$ cat src/rtl/drag_tree_ctrl.sv
// Multi-lane drag race light tree: staging, sportsman/pro amber countdown, fouls and winner pick.
// Define DRAG_REACTION_TIMER_EN to build the per-lane reaction-time counters on ReactTime.
module drag_tree_ctrl #(
  parameter int LANES       = 2,
  parameter int AMBERS      = 3,
  parameter int TICK_DIV    = 5000000,
  parameter int STAGE_TICKS = 5,
  parameter int AMBER_TICKS = 5,
  parameter int PRO_TICKS   = 4,
  parameter int RT_W        = 16
) (
  input  logic                    Clock,
  input  logic                    Rst,
  input  logic                    Mode,
  input  logic [LANES-1:0]        PSB,
  input  logic [LANES-1:0]        SB,
  output logic [LANES-1:0]        PSL,
  output logic [LANES-1:0]        SL,
  output logic [LANES*AMBERS-1:0] Amber,
  output logic [LANES-1:0]        G,
  output logic [LANES-1:0]        R,
  output logic [LANES-1:0]        Winner,
  output logic                    RaceDone,
  output logic [LANES*RT_W-1:0]   ReactTime
);

  localparam int MAX_AP = (AMBER_TICKS > PRO_TICKS) ? AMBER_TICKS : PRO_TICKS;
  localparam int MAXT   = (STAGE_TICKS > MAX_AP) ? STAGE_TICKS : MAX_AP;
  localparam int CNT_W  = $clog2(MAXT + 1);
  localparam int PRE_W  = $clog2(TICK_DIV + 1);
  localparam int AMB_W  = $clog2(AMBERS + 1);

  localparam logic [CNT_W-1:0] STAGE_LAST = CNT_W'(STAGE_TICKS - 1);
  localparam logic [CNT_W-1:0] AMBER_LAST = CNT_W'(AMBER_TICKS - 1);
  localparam logic [CNT_W-1:0] PRO_LAST   = CNT_W'(PRO_TICKS - 1);
  localparam logic [AMB_W-1:0] AMB_LAST   = AMB_W'(AMBERS - 1);
  localparam logic [PRE_W-1:0] PRE_LAST   = PRE_W'(TICK_DIV - 1);

  typedef enum logic [2:0] {S_IDLE, S_STAGING, S_COUNTDOWN, S_GO, S_DONE} state_t;

  state_t                   state_q, state_d;
  logic [LANES-1:0]         psb_meta_q, psb_sync_q, sb_meta_q, sb_sync_q, sb_prev_q;
  logic [PRE_W-1:0]         pre_q, pre_d;
  logic [CNT_W-1:0]         cnt_q, cnt_d;
  logic [AMB_W-1:0]         amb_q, amb_d;
  logic                     mode_q, mode_d;
  logic [LANES-1:0]         foul_q, foul_d, launched_q, launched_d, winner_q, winner_d;
  logic [LANES-1:0]         psl_q, psl_d, sl_q, sl_d, g_q, g_d, r_q, r_d;
  logic [LANES*AMBERS-1:0]  amber_q, amber_d;
  logic                     done_q, done_d;

  logic                     tick, amb_step;
  logic [LANES-1:0]         fall, launch_now, win_pick;
  logic [CNT_W-1:0]         phase_last;

  assign tick       = (pre_q == PRE_LAST);
  assign fall       = sb_prev_q & ~sb_sync_q;
  assign launch_now = (state_q == S_GO) ? (fall & ~foul_q & ~launched_q) : '0;
  // Isolate the lowest set bit so a same-cycle tie goes to the lowest lane.
  assign win_pick   = launch_now & (~launch_now + LANES'(1));
  assign phase_last = mode_q ? PRO_LAST : AMBER_LAST;

  always_ff @(posedge Clock or posedge Rst) begin
    if (Rst) begin
      psb_meta_q <= '0;
      psb_sync_q <= '0;
      sb_meta_q  <= '0;
      sb_sync_q  <= '0;
      sb_prev_q  <= '0;
      state_q    <= S_IDLE;
      pre_q      <= '0;
      cnt_q      <= '0;
      amb_q      <= '0;
      mode_q     <= 1'b0;
      foul_q     <= '0;
      launched_q <= '0;
      winner_q   <= '0;
      psl_q      <= '0;
      sl_q       <= '0;
      amber_q    <= '0;
      g_q        <= '0;
      r_q        <= '0;
      done_q     <= 1'b0;
    end else begin
      psb_meta_q <= PSB;
      psb_sync_q <= psb_meta_q;
      sb_meta_q  <= SB;
      sb_sync_q  <= sb_meta_q;
      sb_prev_q  <= sb_sync_q;
      state_q    <= state_d;
      pre_q      <= pre_d;
      cnt_q      <= cnt_d;
      amb_q      <= amb_d;
      mode_q     <= mode_d;
      foul_q     <= foul_d;
      launched_q <= launched_d;
      winner_q   <= winner_d;
      psl_q      <= psl_d;
      sl_q       <= sl_d;
      amber_q    <= amber_d;
      g_q        <= g_d;
      r_q        <= r_d;
      done_q     <= done_d;
    end
  end

  always_comb begin
    state_d    = state_q;
    cnt_d      = cnt_q;
    amb_d      = amb_q;
    mode_d     = mode_q;
    foul_d     = foul_q;
    launched_d = launched_q;
    winner_d   = winner_q;
    amb_step   = 1'b0;
    case (state_q)
      S_IDLE: begin
        if (&sb_sync_q) begin
          state_d = S_STAGING;
          mode_d  = Mode;
          cnt_d   = '0;
        end
      end
      S_STAGING: begin
        if (!(&sb_sync_q)) begin
          state_d = S_IDLE;
        end else if (tick) begin
          if (cnt_q == STAGE_LAST) begin
            state_d = S_COUNTDOWN;
            cnt_d   = '0;
            amb_d   = '0;
          end else begin
            cnt_d = cnt_q + CNT_W'(1);
          end
        end
      end
      S_COUNTDOWN: begin
        foul_d = foul_q | fall;
        if (&foul_d) begin
          state_d = S_DONE;
        end else if (tick) begin
          if (cnt_q == phase_last) begin
            cnt_d = '0;
            if (mode_q || amb_q == AMB_LAST) begin
              state_d = S_GO;
            end else begin
              amb_d    = amb_q + AMB_W'(1);
              amb_step = 1'b1;
            end
          end else begin
            cnt_d = cnt_q + CNT_W'(1);
          end
        end
      end
      S_GO: begin
        launched_d = launched_q | launch_now;
        if (winner_q == '0 && launch_now != '0) winner_d = win_pick;
        if (&(launched_d | foul_q)) state_d = S_DONE;
      end
      S_DONE: begin
        if (psb_sync_q == '0 && sb_sync_q == '0) begin
          state_d    = S_IDLE;
          foul_d     = '0;
          launched_d = '0;
          winner_d   = '0;
        end
      end
      default: state_d = S_IDLE;
    endcase
    pre_d = (state_d != state_q || amb_step || tick) ? '0 : pre_q + PRE_W'(1);
  end

  // Lights are registered from the current state, so they follow a transition by one cycle.
  always_comb begin
    psl_d   = '0;
    sl_d    = '0;
    amber_d = '0;
    g_d     = '0;
    r_d     = foul_d;
    done_d  = (state_q == S_DONE) && (state_d == S_DONE);
    if (state_q inside {S_IDLE, S_STAGING, S_COUNTDOWN}) begin
      psl_d = psb_sync_q;
      sl_d  = sb_sync_q;
    end
    if (state_q == S_COUNTDOWN) begin
      for (int l = 0; l < LANES; l++) begin
        for (int k = 0; k < AMBERS; k++) begin
          amber_d[l*AMBERS+k] = !foul_d[l] && (mode_q || amb_q == AMB_W'(k));
        end
      end
    end
    if (state_q == S_GO) g_d = ~foul_d & ~launched_d;
  end

  assign PSL      = psl_q;
  assign SL       = sl_q;
  assign Amber    = amber_q;
  assign G        = g_q;
  assign R        = r_q;
  assign Winner   = winner_q;
  assign RaceDone = done_q;

`ifdef DRAG_REACTION_TIMER_EN
  generate
    for (genvar gi = 0; gi < LANES; gi++) begin : g_rt
      logic [RT_W-1:0] rt_q, rt_d;

      always_comb begin
        rt_d = rt_q;
        if (state_q == S_DONE && state_d == S_IDLE) begin
          rt_d = '0;
        end else if (foul_d[gi]) begin
          rt_d = '1;
        end else if (state_q == S_GO && tick && !launched_d[gi] && rt_q != '1) begin
          rt_d = rt_q + RT_W'(1);
        end
      end

      always_ff @(posedge Clock or posedge Rst) begin
        if (Rst) rt_q <= '0;
        else     rt_q <= rt_d;
      end

      assign ReactTime[gi*RT_W +: RT_W] = rt_q;
    end
  endgenerate
`else
  assign ReactTime = '0;
`endif

endmodule

$ cat config.mk
export PLATFORM = ihp-sg13g2
export DESIGN_NAME = drag_tree_ctrl
export DESIGN_NICKNAME = d
export VERILOG_FILES = /design/src/rtl/drag_tree_ctrl.sv
export SDC_FILE = /design/constraint.sdc
export NUM_CORES = 1
export LEC_CHECK = 0
export BUFFER_PORTS_ARGS = -buffer_cell sg13g2_buf_4
export CAP_MARGIN = 40
export CORE_ASPECT_RATIO = 0.9
export CORE_MARGIN = 17
export CORE_UTILIZATION = 45
export CTS_CLUSTER_DIAMETER = 120
export DETAILED_ROUTE_END_ITERATION = 12
export HOLD_SLACK_MARGIN = 0.1
export PLACE_DENSITY_LB_ADDON = 0.25
export SLEW_MARGIN = 20
export SYNTH_ARGS = -nofsm -noshare
export SYNTH_HDL_FRONTEND = slang
export SYNTH_SLANG_ARGS = --single-unit
$ cat constraint.sdc
create_clock -name Clock -period 1.7 [get_ports Clock]
set_input_delay 0.085 -clock Clock [delete_from_list [all_inputs] [get_ports Clock]]
set_output_delay 0.085 -clock Clock [all_outputs]
set_load 0.02 [all_outputs]
Word-level counts from Yosys, hierarchy flattened:

Index checks and enable logic that the tools add are counted.

* bits in registers: 61
* bits in latches: 0
* RAM bits: 0
* bits in read-only memories: 0
* input bits: 7
* output and inout port bits: 49
* word-level logic and storage cells: 135
* memories kept: 0

* add/sub/neg operators: 4
* multipliers: 0
* divide/modulo/power cells: 0
* magnitude comparators: 0
* equality and inequality tests: 21
* shift-type cells: 0
* muxes and demuxes: 46
* bitwise operators: 14
* reductions and logical operators: 32

Operators with widths (count)
* $mux W3: 18
* $mux W2: 15
* $add A23 B1 Y23 const B: 1
* $eq A23 B23 Y1 const B: 1
* $mux W23: 1
* $ne A2 B2 Y1 const B: 10
* $pmux W2 S2: 4
* $pmux W3 S5: 1
* $not A2 Y2: 6
* $and A2 B2 Y2: 5
* $eq A3 B3 Y1 const B: 3
* $logic_and A1 B1 Y1: 9
* $pmux W3 S3: 1
* $logic_not A2 Y1: 4
* $reduce_and A8 Y1: 1
* $eq A3 B2 Y1 const B: 2
* $mux W6: 1
* $or A2 B2 Y2: 3
* $reduce_and A2 Y1: 3
* $reduce_and A3 Y1: 2
* $reduce_and A6 Y1: 1
* $reduce_bool A2 Y1: 3
* $logic_or A1 B1 Y1: 5
* $mux W1: 5
* other kinds (10): 12

Depth between registers and ports, before layout:

Gate-level depths: netlist of run 1.

* word-level depth: 14
* depth in mapped cells: 8
* depth with buffers taken out: 6

Worst setup path before layout of run 1:

No wires, ideal clock.

* path kind: reg2reg
* start point: register pre_q[0]
* end point: register pre_q[16]
* setup time: 0.120 ns
* data arrival time: 1.253 ns
* data required time: 1.580 ns
* path slack: 0.327 ns
* cell stages (with the launch flop): 9
* path buffers: 2
* period minus slack after synthesis: 1.373 ns
* cell sequence: dfrbpq_1 > and4_1 > buf_8 > nand2_2 > nor4_2 > nand2_2 > o21ai_1 > buf_8 > nor2_2

* word-level cells in the longest chain between the ends: 8
* elaborated cells between the ends (all ways): 14
* those cells by class: 1 x add/sub; 2 x eq/ne; 9 x mux; 2 x reduce/logical

RTL lines
* start: declaration: RTL line 43 `logic [PRE_W-1:0] pre_q, pre_d;`
* start signal: assignment: RTL line 91 `pre_q <= pre_d;`
* $eq A23 B23 Y1: RTL line 56 `assign tick = (pre_q == PRE_LAST);`
* $mux W3, on equally long branches: RTL line 141, 127
* $mux W3, on equally long branches: RTL line 139, 125
* $pmux W3 S5: RTL line 116 `case (state_q)`
* $ne A3 B3 Y1: RTL line 170 `pre_d = (state_d != state_q || amb_step || tick) ? '0 : pre_q + PRE_W'(1);`
* $logic_or A1 B1 Y1 (2 in a row): RTL line 170
* $mux W23 *: RTL line 170
* net pre_d[16]: RTL line 43

The timed path passes the listed nets; every way through them passes the cells marked *.
A chain may end at the register's enable or synchronous reset.

Worst setup path after layout of run 1:

* start point: register pre_q[0]
* end point: register amb_q[1]

* word-level cells in the longest chain between the ends: 3
* elaborated cells between the ends (all ways): 4
* those cells by class: 3 x eq/ne; 1 x reduce/logical

RTL lines
* $eq A23 B23 Y1 *: RTL line 56
* $ne A2 B2 Y1 (no source line)
* $reduce_and A8 Y1 (no source line) *
* end signal: assignment: RTL line 93 `amb_q <= amb_d;`
* end: declaration: RTL line 45 `logic [AMB_W-1:0] amb_q, amb_d;`

Every way passes the cells marked *; elsewhere a longest branch is shown, timed or not.

==> impl_metrics.tcl, run 1 <==
set metrics [dict create \
    die_area_um2 20900 \
    antenna_found_initial 0 \
    synth_seq_cells 61 \
    io_pins 56 \
    power.share.clock 0.333 \
    r2r_slack_ns 0.18 \
    p_sw_w 0.000548 \
    drc 0 \
    port_buffers 23 \
    rsz0062_at_grt "no" \
    via_per_inst 5.76 \
    start_util 0.465 \
    synthToLayoutAreaGrowth_pct 17.2 \
    grt_usage 0.0610 \
    antenna_cells 0 \
    die_height_um 139 \
    syn_area_per_cell_um2 16.9 \
    endpoint_kind "flop" \
    hold_viol 0 \
    cts_buffers 17 \
    fin_nets 397 \
    violations "max-fanout violations" \
    final_cell_mix "dfrbpq_1 (61), nor2_1 (37), tielo (32)" \
    clk_latency_ns 0.33 \
    fin_total_pwr_w 0.00333 \
    clock_sinks 61 \
    drv_fanout 1 \
    worst_path_max_delay_cell "and4_1" \
    ctsRootBufferMaster "buf_4" \
    clockBufferDepth 2 \
    fin_util 0.545 \
    p_seq_frac 0.612 \
    critPathLaunchType "flop" \
    final_antenna_net_count 0 \
    wl_metal2_um 4280 \
    grt_pass1_wl_um 14500 \
    synth_cell_types 30 \
    grt_max_degree 17 \
    tns_ns 0 \
    place_ws_ns 0.133 \
    hpwl_um 6520 \
    pwr_density_cell_nw_per_um2 518 \
    stdcell_area_um2 6430 \
    top_layer "Metal4" \
    worstPathRequired_ns 1.92 \
    p_leak_nw 372 \
    routed-wl-metal4_um 109 \
    clk_pin_slew_worst_paths_ns 0.03 \
    path_cells "and4_1, nand2_2, nor4_2, buf_1, and3_1, nand3_1, a21o_1" \
    syn_area_um2 5490 \
    final_common_cell "dfrbpq_1" \
    fmax_mhz 658 \
    relSlewSlack 0.879 \
    grt_overflow 0 \
    routed_wl_um 8640 \
    peakVddDrop_mv 8.64 \
    cts_tree "done" \
    syn_inst 324 \
    die_w_um 150 \
    hp-class "reg2reg" \
    wl_per_cell_um 22.1 \
    register_area_um2 2990 \
    arrival_ns 1.74 \
    multi_input_area_um2 2110 \
    place.gp.congestion 0.516 \
    drtPass1Iterations 5 \
    finalSetupViolations 0 \
    slowest_delay_ns 0.27 \
    intPower_w 0.00278 \
    seq_area_frac_synth 0.545 \
    wl_metal3_um 4250 \
    nWellTaps 0 \
    crit_path_max_fanout 7 \
    drive_above_1_share 0.148 \
    core_um2 11800 \
    h-tree-depth 4 \
    synth_ff_type "dfrbpq_1" \
    worstMarginPinSlew_ns 0.303 \
    yosysWarnings 1 \
    p_sw_frac 0.164 \
    period_needed_ns 1.52 \
    status "complete, but fails checks" \
    fin_ws_ns 0.181 \
    final.setup_skew_ns 0.00408 \
    worstSetupPathType "reg2reg" \
    fin_crit_sh 0.893 \
    nFillCells 649 \
    final_max_slew_viol_count 0 \
    maxCapViolCount 0 \
    place_area_um2 5910 \
    vias 2254 \
    num_rows 27 \
    pwr-share-comb 0.055 \
    grt_pass1_vias 2477 \
    drt_iter0_drc 109 \
]
[cells in the mapped netlist (3+ instances only)]
| cell | number | area share |
|---|---|---|
| dfrbpq_1 | 61 | 0.54 |
| nor2_2 | 10 | 0.020 |
| nand2_1 | 25 | 0.033 |
| nand2b_1 | 8 | 0.013 |
| xor2_1 | 16 | 0.042 |
| inv_1 | 12 | 0.012 |
| nand3_1 | 14 | 0.023 |
| and4_1 | 4 | 0.011 |
| nor2b_1 | 4 | 0.0066 |
| nand4_1 | 8 | 0.016 |
| o21ai_1 | 18 | 0.030 |
| buf_1 | 38 | 0.050 |
| a21o_1 | 4 | 0.0093 |
| and3_1 | 5 | 0.012 |
| a221oi_1 | 4 | 0.011 |
| a22oi_1 | 3 | 0.0059 |
| nor2_1 | 37 | 0.049 |
| nor3_1 | 5 | 0.0083 |
| and2_1 | 11 | 0.018 |
| nor4_1 | 5 | 0.0099 |
| xnor2_1 | 7 | 0.019 |
| a21oi_1 | 12 | 0.020 |
[worst paths after layout]
kind	startpoint	cells past startpoint	endpoint
max in group asynchronous	Rst	6	pre_q[20]$_DFF_PP0_
min in group asynchronous	Rst	3	sb_sync_q[1]$_DFF_PP0_
worst max register to register	pre_q[0]$_DFF_PP0_	7	amb_q[1]$_DFFE_PP0P_
worst min register to register	psb_meta_q[0]$_DFF_PP0_	0	psb_sync_q[0]$_DFF_PP0_
worst min-delay path	psb_meta_q[0]$_DFF_PP0_	0	psb_sync_q[0]$_DFF_PP0_
worst max-delay path	pre_q[0]$_DFF_PP0_	7	amb_q[1]$_DFFE_PP0P_
[final cells by class]
cell class | count | area share
Clock inverter | 3 | 0.00254
Multi-Input combinational cell | 210 | 0.328
Timing Repair Buffer | 56 | 0.0979
Sequential cell | 61 | 0.465
Inverter | 12 | 0.0102
Tie cell | 32 | 0.0361
Clock buffer | 17 | 0.0609
[flip-flops by register name, indices dropped and copies added (netlist names)]
signal,cells
SL,2
pre_q,23
sb_sync_q,2
psb_meta_q,2
Amber,6
RaceDone,1
R,2
launched_q,2
sb_meta_q,2
G,2
Winner,2
cnt_q,3
sb_prev_q,2
state_q,3
psb_sync_q,2
mode_q,1
PSL,2
amb_q,2
[critical path: cells and delay by family (launching register included)]
kind                   cells  cell delay (ns)
DFF                        1             0.24
buffers and inverters      1             0.18
and+or+nand+nor            5             0.84
AOI/OAI and AO/OA          1             0.14
[through the flow]
step                cells  hold slack [ns]
global route          391            0.186
CTS                   390            0.193
finish                391            0.193
floorplan             355            0.117
detailed placement    364            0.177
global placement      364            0.177
[power groups by stage]
stage / Clock (W) / Combinational [W] / Sequential, W
6_report: 0.00111 / 0.000184 / 0.00204
3_5_place_dp: 0 / 0.000170 / 0.00205
2_1_floorplan: 0 / 0.000143 / 0.00205
3_3_place_gp: 0 / 0.000170 / 0.00205
5_1_grt: 0.00120 / 0.000205 / 0.00204
4_1_cts: 0.00114 / 0.000180 / 0.00204
[cells by family (layout without fill, tap and decap cells)]
kind of cell	Yosys count	in the layout	synth area share
other	1	32	0.00132
buffers and inverters	52	88	0.0708
XOR/XNOR	23	23	0.0608
multiplexers	2	2	0.00661
AND/OR/NAND/NOR	144	144	0.240
AO/OA/AOI/OAI	41	41	0.0754
flip-flops	61	61	0.545
[what timing repair did]
item                                    CTS  global route
endpoints found under the setup margin    0             6
hold buffers                              6             0
gates resized for setup                   0             1
setup buffers                             0             1
endpoints found under the hold margin     7             0
[routing by layer]
metal   up-vias  global-route usage
Metal5        -                   0
Metal4        0                   0
Metal3       32               0.109
Metal2     1007               0.137
Metal1     1215                   -
No activity file was read; power rests on OpenSTA's default activity.
==> run 2, diff against run 1 <==
Settings changed: CORE_MARGIN 17 to default.
==> impl_metrics.tcl, run 2 (synthesis results as in run 1) <==
set metrics [dict create \
    status "complete, but fails checks" \
    violations "max-fanout violations" \
    grt_overflow 0 \
    drv_fanout 1 \
    worst_path_max_delay_cell "and4_1" \
    cts_buffers 17 \
    vias 2256 \
    grt_max_degree 17 \
    worstRegToRegCells 7 \
    nWellTaps 0 \
    final_common_cell "dfrbpq_1" \
    final_cell_mix "dfrbpq_1 (61), nor2_1 (37), tielo (32)" \
    h-tree-depth 4 \
    period_needed_ns 1.49 \
    slowest_delay_ns 0.26 \
    routed_wl_um 8570 \
    die_height_um 140 \
    die_area_um2 21200 \
    pwr_density_cell_nw_per_um2 519 \
    via_per_inst 5.80 \
    core_um2 11800 \
    intPower_w 0.00278 \
    fmax_mhz 673 \
    crit_path_max_fanout 6 \
    die_w_um 151 \
    drc 0 \
    timing.rr.end "pre_q[22]$_DFF_PP0_" \
    wl_metal3_um 4160 \
    p_leak_nw 377 \
    final.setup_skew_ns 0.00430 \
    wl_metal2_um 4190 \
    peakVddDrop_mv 8.63 \
    final_max_slew_viol_count 0 \
    rsz0062_at_grt "no" \
    hpwl_um 6550 \
    endpoint_kind "flop" \
    relSlewSlack 0.866 \
    final_antenna_net_count 0 \
    antenna_cells 0 \
    fin_crit_sh 0.874 \
    hp-class "in2async" \
    place_area_um2 5900 \
    routed-wl-metal4_um 225 \
    power.share.clock 0.334 \
    path_delay_family "simple AND/OR/NAND/NOR gates" \
    antenna_found_initial 0 \
    grt_pass1_wl_um 14200 \
    drtPass1Iterations 4 \
    fin_nets 395 \
    start_util 0.465 \
    worstPathRequired_ns 1.90 \
    p_sw_w 0.000546 \
    maxCapViolCount 0 \
    clockBufferDepth 2 \
    io_pins 56 \
    grt_pass1_vias 2389 \
    regMostFlops "pre_q" \
    pwr-share-comb 0.055 \
    nFillCells 628 \
    worstMarginPinSlew_ns 0.335 \
    synthToLayoutAreaGrowth_pct 16.8 \
    path_cells "and4_1, nand4_1, nor4_2, buf_2, nand4_1, xor2_1, nor2_1" \
    place_ws_ns 0.177 \
    fin_ws_ns 0.215 \
    clk_latency_ns 0.33 \
    grt_usage 0.0595 \
    arrival_ns 1.69 \
    drt_iter0_drc 86 \
    place.gp.congestion 0.509 \
    worstSetupPathType "reg2reg" \
    tns_ns 0 \
    clock_sinks 61 \
    clk_pin_slew_worst_paths_ns 0.03 \
    critPathLaunchType "flop" \
    drive_above_1_share 0.149 \
    largest_reg_flops 23 \
    stdcell_area_um2 6410 \
    num_rows 27 \
    port_buffers 23 \
    ctsRootBufferMaster "buf_4" \
    cts_tree "done" \
    wl_per_cell_um 22.0 \
    fin_total_pwr_w 0.00333 \
    hold_viol 0 \
    p_seq_frac 0.611 \
    r2r_slack_ns 0.21 \
    r2r-start "pre_q[0]$_DFF_PP0_" \
    path_buf_inv 1 \
    p_sw_frac 0.164 \
    finalSetupViolations 0 \
    crit_top_cell "nand4_1" \
]
[run 2: changes by cell type in the layout (fill, tap and decap cells not counted), sizes merged]
cell	before	now
dlygate4sd3	6	5
buf	67	66
[run 2: final cells by class]
class,count,area (um2),area share
inverters,12,65.3,0.0102
clock inverters,3,16.3,0.00255
multi-input cells,210,2100,0.328
flip-flops and latches,61,2990,0.466
clock buffers,17,392,0.0611
tie cells,32,232,0.0362
repair buffers,54,613,0.0957
[run 2: per-stage QoR]
step                       util  hold slack [ns]  instances
final                     0.543            0.188        389
after global routing      0.543            0.183        389
after CTS                 0.542            0.186        387
after detailed placement  0.500            0.177        362
after global placement    0.500            0.177        362
after floorplan               -            0.117        355
[run 2: tightest hold or removal path: cells and delay by family]
family	cells	cell delay, ns
buffers and inverters	3	0.30
[run 2: timing repair]
action,CTS,global route
hold endpoints to repair,5,0
setup buffers,0,2
resized for setup,0,0
setup endpoints to repair,0,1
hold buffers,5,0
[run 2: per-layer routing]
layer   track usage  part of all wire
Metal5            0                 0
Metal4            0             0.026
Metal3       0.0973              0.49
Metal2        0.147              0.49
[run 2: worst max-delay path by stage]
stage / startpoint / cells after the start / to / slack (ns)
final: pre_q[0]$_DFF_PP0_ / 7 / pre_q[22]$_DFF_PP0_ / 0.21
after detailed placement: pre_q[0]$_DFF_PP0_ / 6 / pre_q[19]$_DFF_PP0_ / 0.18
after global placement: pre_q[0]$_DFF_PP0_ / 6 / pre_q[22]$_DFF_PP0_ / 0.24
after global routing: pre_q[0]$_DFF_PP0_ / 7 / amb_q[1]$_DFFE_PP0P_ / 0.08
after floorplan: pre_q[0]$_DFF_PP0_ / 8 / pre_q[16]$_DFF_PP0_ / 0.33
after CTS: pre_q[0]$_DFF_PP0_ / 6 / pre_q[22]$_DFF_PP0_ / 0.15
[run 2: power by group through the flow]
stage | Combinational, W | Clock, W | Sequential, W
4_1_cts | 0.000181 | 0.00114 | 0.00203
3_3_place_gp | 0.000171 | 0 | 0.00205
5_1_grt | 0.000206 | 0.00120 | 0.00204
3_5_place_dp | 0.000171 | 0 | 0.00205
6_report | 0.000183 | 0.00111 | 0.00203
2_1_floorplan | 0.000143 | 0 | 0.00205
==> run 3, diff against run 2 <==
Settings changed: SETUP_SLACK_MARGIN from default to 0.5.
==> impl_metrics.tcl, run 3 (synthesis results as in run 1) <==
set metrics [dict create \
    status "complete, but fails checks" \
    violations "max-fanout violations" \
    routed_wl_um 9840 \
    cts_buffers 17 \
    power.share.clock 0.351 \
    p_sw_w 0.000596 \
    final.setup_skew_ns 0.00708 \
    grt_pass1_wl_um 15600 \
    vias 2524 \
    final_antenna_net_count 0 \
    arrival_ns 1.56 \
    hp-class "reg2reg" \
    via_per_inst 5.60 \
    worstPathRequired_ns 1.92 \
    use_metal3 0.110 \
    ctsRootBufferMaster "buf_4" \
    nWellTaps 0 \
    drc 0 \
    clock_sinks 61 \
    p_seq_frac 0.583 \
    drt_iter0_drc 197 \
    port_buffers 23 \
    period_needed_ns 1.35 \
    hpwl_um 6760 \
    maxCapViolCount 0 \
    clockBufferDepth 2 \
    tns_ns 0 \
    grt_pass1_vias 2671 \
    drtPass1Iterations 4 \
    multi_input_area_um2 2210 \
    pwr-share-comb 0.066 \
    grt_usage 0.0639 \
    pwr_density_cell_nw_per_um2 493 \
    grt_overflow 0 \
    endpoint_kind "flop" \
    clk_pin_slew_worst_paths_ns 0.03 \
    core_um2 11800 \
    place.gp.congestion 0.522 \
    final_max_slew_viol_count 0 \
    largest_reg_flops 23 \
    final_cell_mix "buf_1 (74), dfrbpq_1 (47), tielo (32)" \
    nFillCells 608 \
    intPower_w 0.00289 \
    num_rows 27 \
    regMostFlops "pre_q" \
    relSlewSlack 0.888 \
    die_w_um 151 \
    fin_nets 445 \
    critPathLaunchType "flop" \
    p_leak_nw 342 \
    crit_path_max_fanout 6 \
    worstSetupPathType "reg2reg" \
    final_common_cell "buf_1" \
    fin_util 0.599 \
    wl_per_cell_um 21.8 \
    rsz0062_at_grt "yes" \
    grt_max_degree 17 \
    finalSetupViolations 0 \
    register_area_um2 3010 \
    fin_crit_sh 0.792 \
    peakVddDrop_mv 13.1 \
    start_util 0.465 \
    hold_viol 0 \
    clk_latency_ns 0.33 \
    grt_util_metal4 0 \
    use_metal2 0.151 \
    drv_fanout 1 \
    antenna_found_initial 0 \
    h-tree-depth 4 \
    die_height_um 140 \
    p_sw_frac 0.171 \
    busiest_layer "Metal2" \
    worstMarginPinSlew_ns 0.282 \
    cts_tree "done" \
    fmax_mhz 743 \
    drive_above_1_share 0.242 \
    io_pins 56 \
    antenna_cells 0 \
    synthToLayoutAreaGrowth_pct 28.9 \
    die_area_um2 21200 \
]
## run 3: cell count changes in the layout (fill, tap and decap cells not counted), sizes merged
| cell | change |
|---|---|
| buf | +61 |
| dlygate4sd3 | +1 |
## run 3: cell type report
cell class | count | share of cell area
multi-input cells | 210 | 0.313
repair buffers | 104 | 0.148
inverters | 12 | 0.00975
tie cells | 32 | 0.0328
clock buffers | 29 | 0.0677
clock inverters | 3 | 0.00231
flip-flops and latches | 61 | 0.426
## run 3: per-layer routing
layer | vias up | routed length (um)
Metal1 | 1323 | -
Metal2 | 1148 | 4810
Metal3 | 53 | 4780
Metal4 | 0 | 245
Metal5 | - | 0
## run 3: repair_timing
item | in CTS | in global routing
setup buffers | 35 | 13
hold buffers | 6 | 0
resized for setup | 26 | 24
endpoints found under the setup margin | 30 | 35
pin swaps | 29 | 13
endpoints found under the hold margin | 8 | 0
## run 3: worst paths after layout
check,start,to,slack (ns),cells past startpoint
max,pre_q[0]$_DFF_PP0_,amb_q[1]$_DFFE_PP0P_,0.35,8
min,psb_meta_q[1]$_DFF_PP0_,psb_sync_q[1]$_DFF_PP0_,0.19,0
max reg2reg,pre_q[0]$_DFF_PP0_,amb_q[1]$_DFFE_PP0P_,0.35,8
min reg2reg,psb_meta_q[1]$_DFF_PP0_,psb_sync_q[1]$_DFF_PP0_,0.19,0
max in group asynchronous,Rst,pre_q[8]$_DFF_PP0_,0.79,5
min in group asynchronous,Rst,pre_q[22]$_DFF_PP0_,0.39,3
## run 3: power by group through the flow
| stage | clock network (W) | logic (W) | registers, W |
|---|---|---|---|
| 3_3_place_gp | 0 | 0.000172 | 0.00205 |
| 2_1_floorplan | 0 | 0.000145 | 0.00205 |
| 3_5_place_dp | 0 | 0.000171 | 0.00206 |
| 4_1_cts | 0.00125 | 0.000222 | 0.00203 |
| 5_1_grt | 0.00132 | 0.000255 | 0.00204 |
| 6_report | 0.00123 | 0.000230 | 0.00203 |
## run 3: worst max-delay path, cell delays in order, from the launching register on
cell	delay, ns
dfrbpq_2	0.19
and4_2	0.20
buf_1	0.09
nand2_2	0.07
nor4_2	0.16
buf_2	0.16
and3_2	0.17
and4_1	0.14
a21o_1	0.07
## run 3: per-stage QoR
step	total power, W	cell area [um2]	cells	setup WS, ns	hold WS, ns
floorplan	0.00219	5720	355	0.403	0.117
global placement	0.00223	5930	365	0.251	0.177
detailed placement	0.00223	5930	365	0.221	0.177
CTS	0.00350	6870	438	0.370	0.193
global route	0.00361	7070	451	0.267	0.191
finish	0.00349	7070	451	0.353	0.191
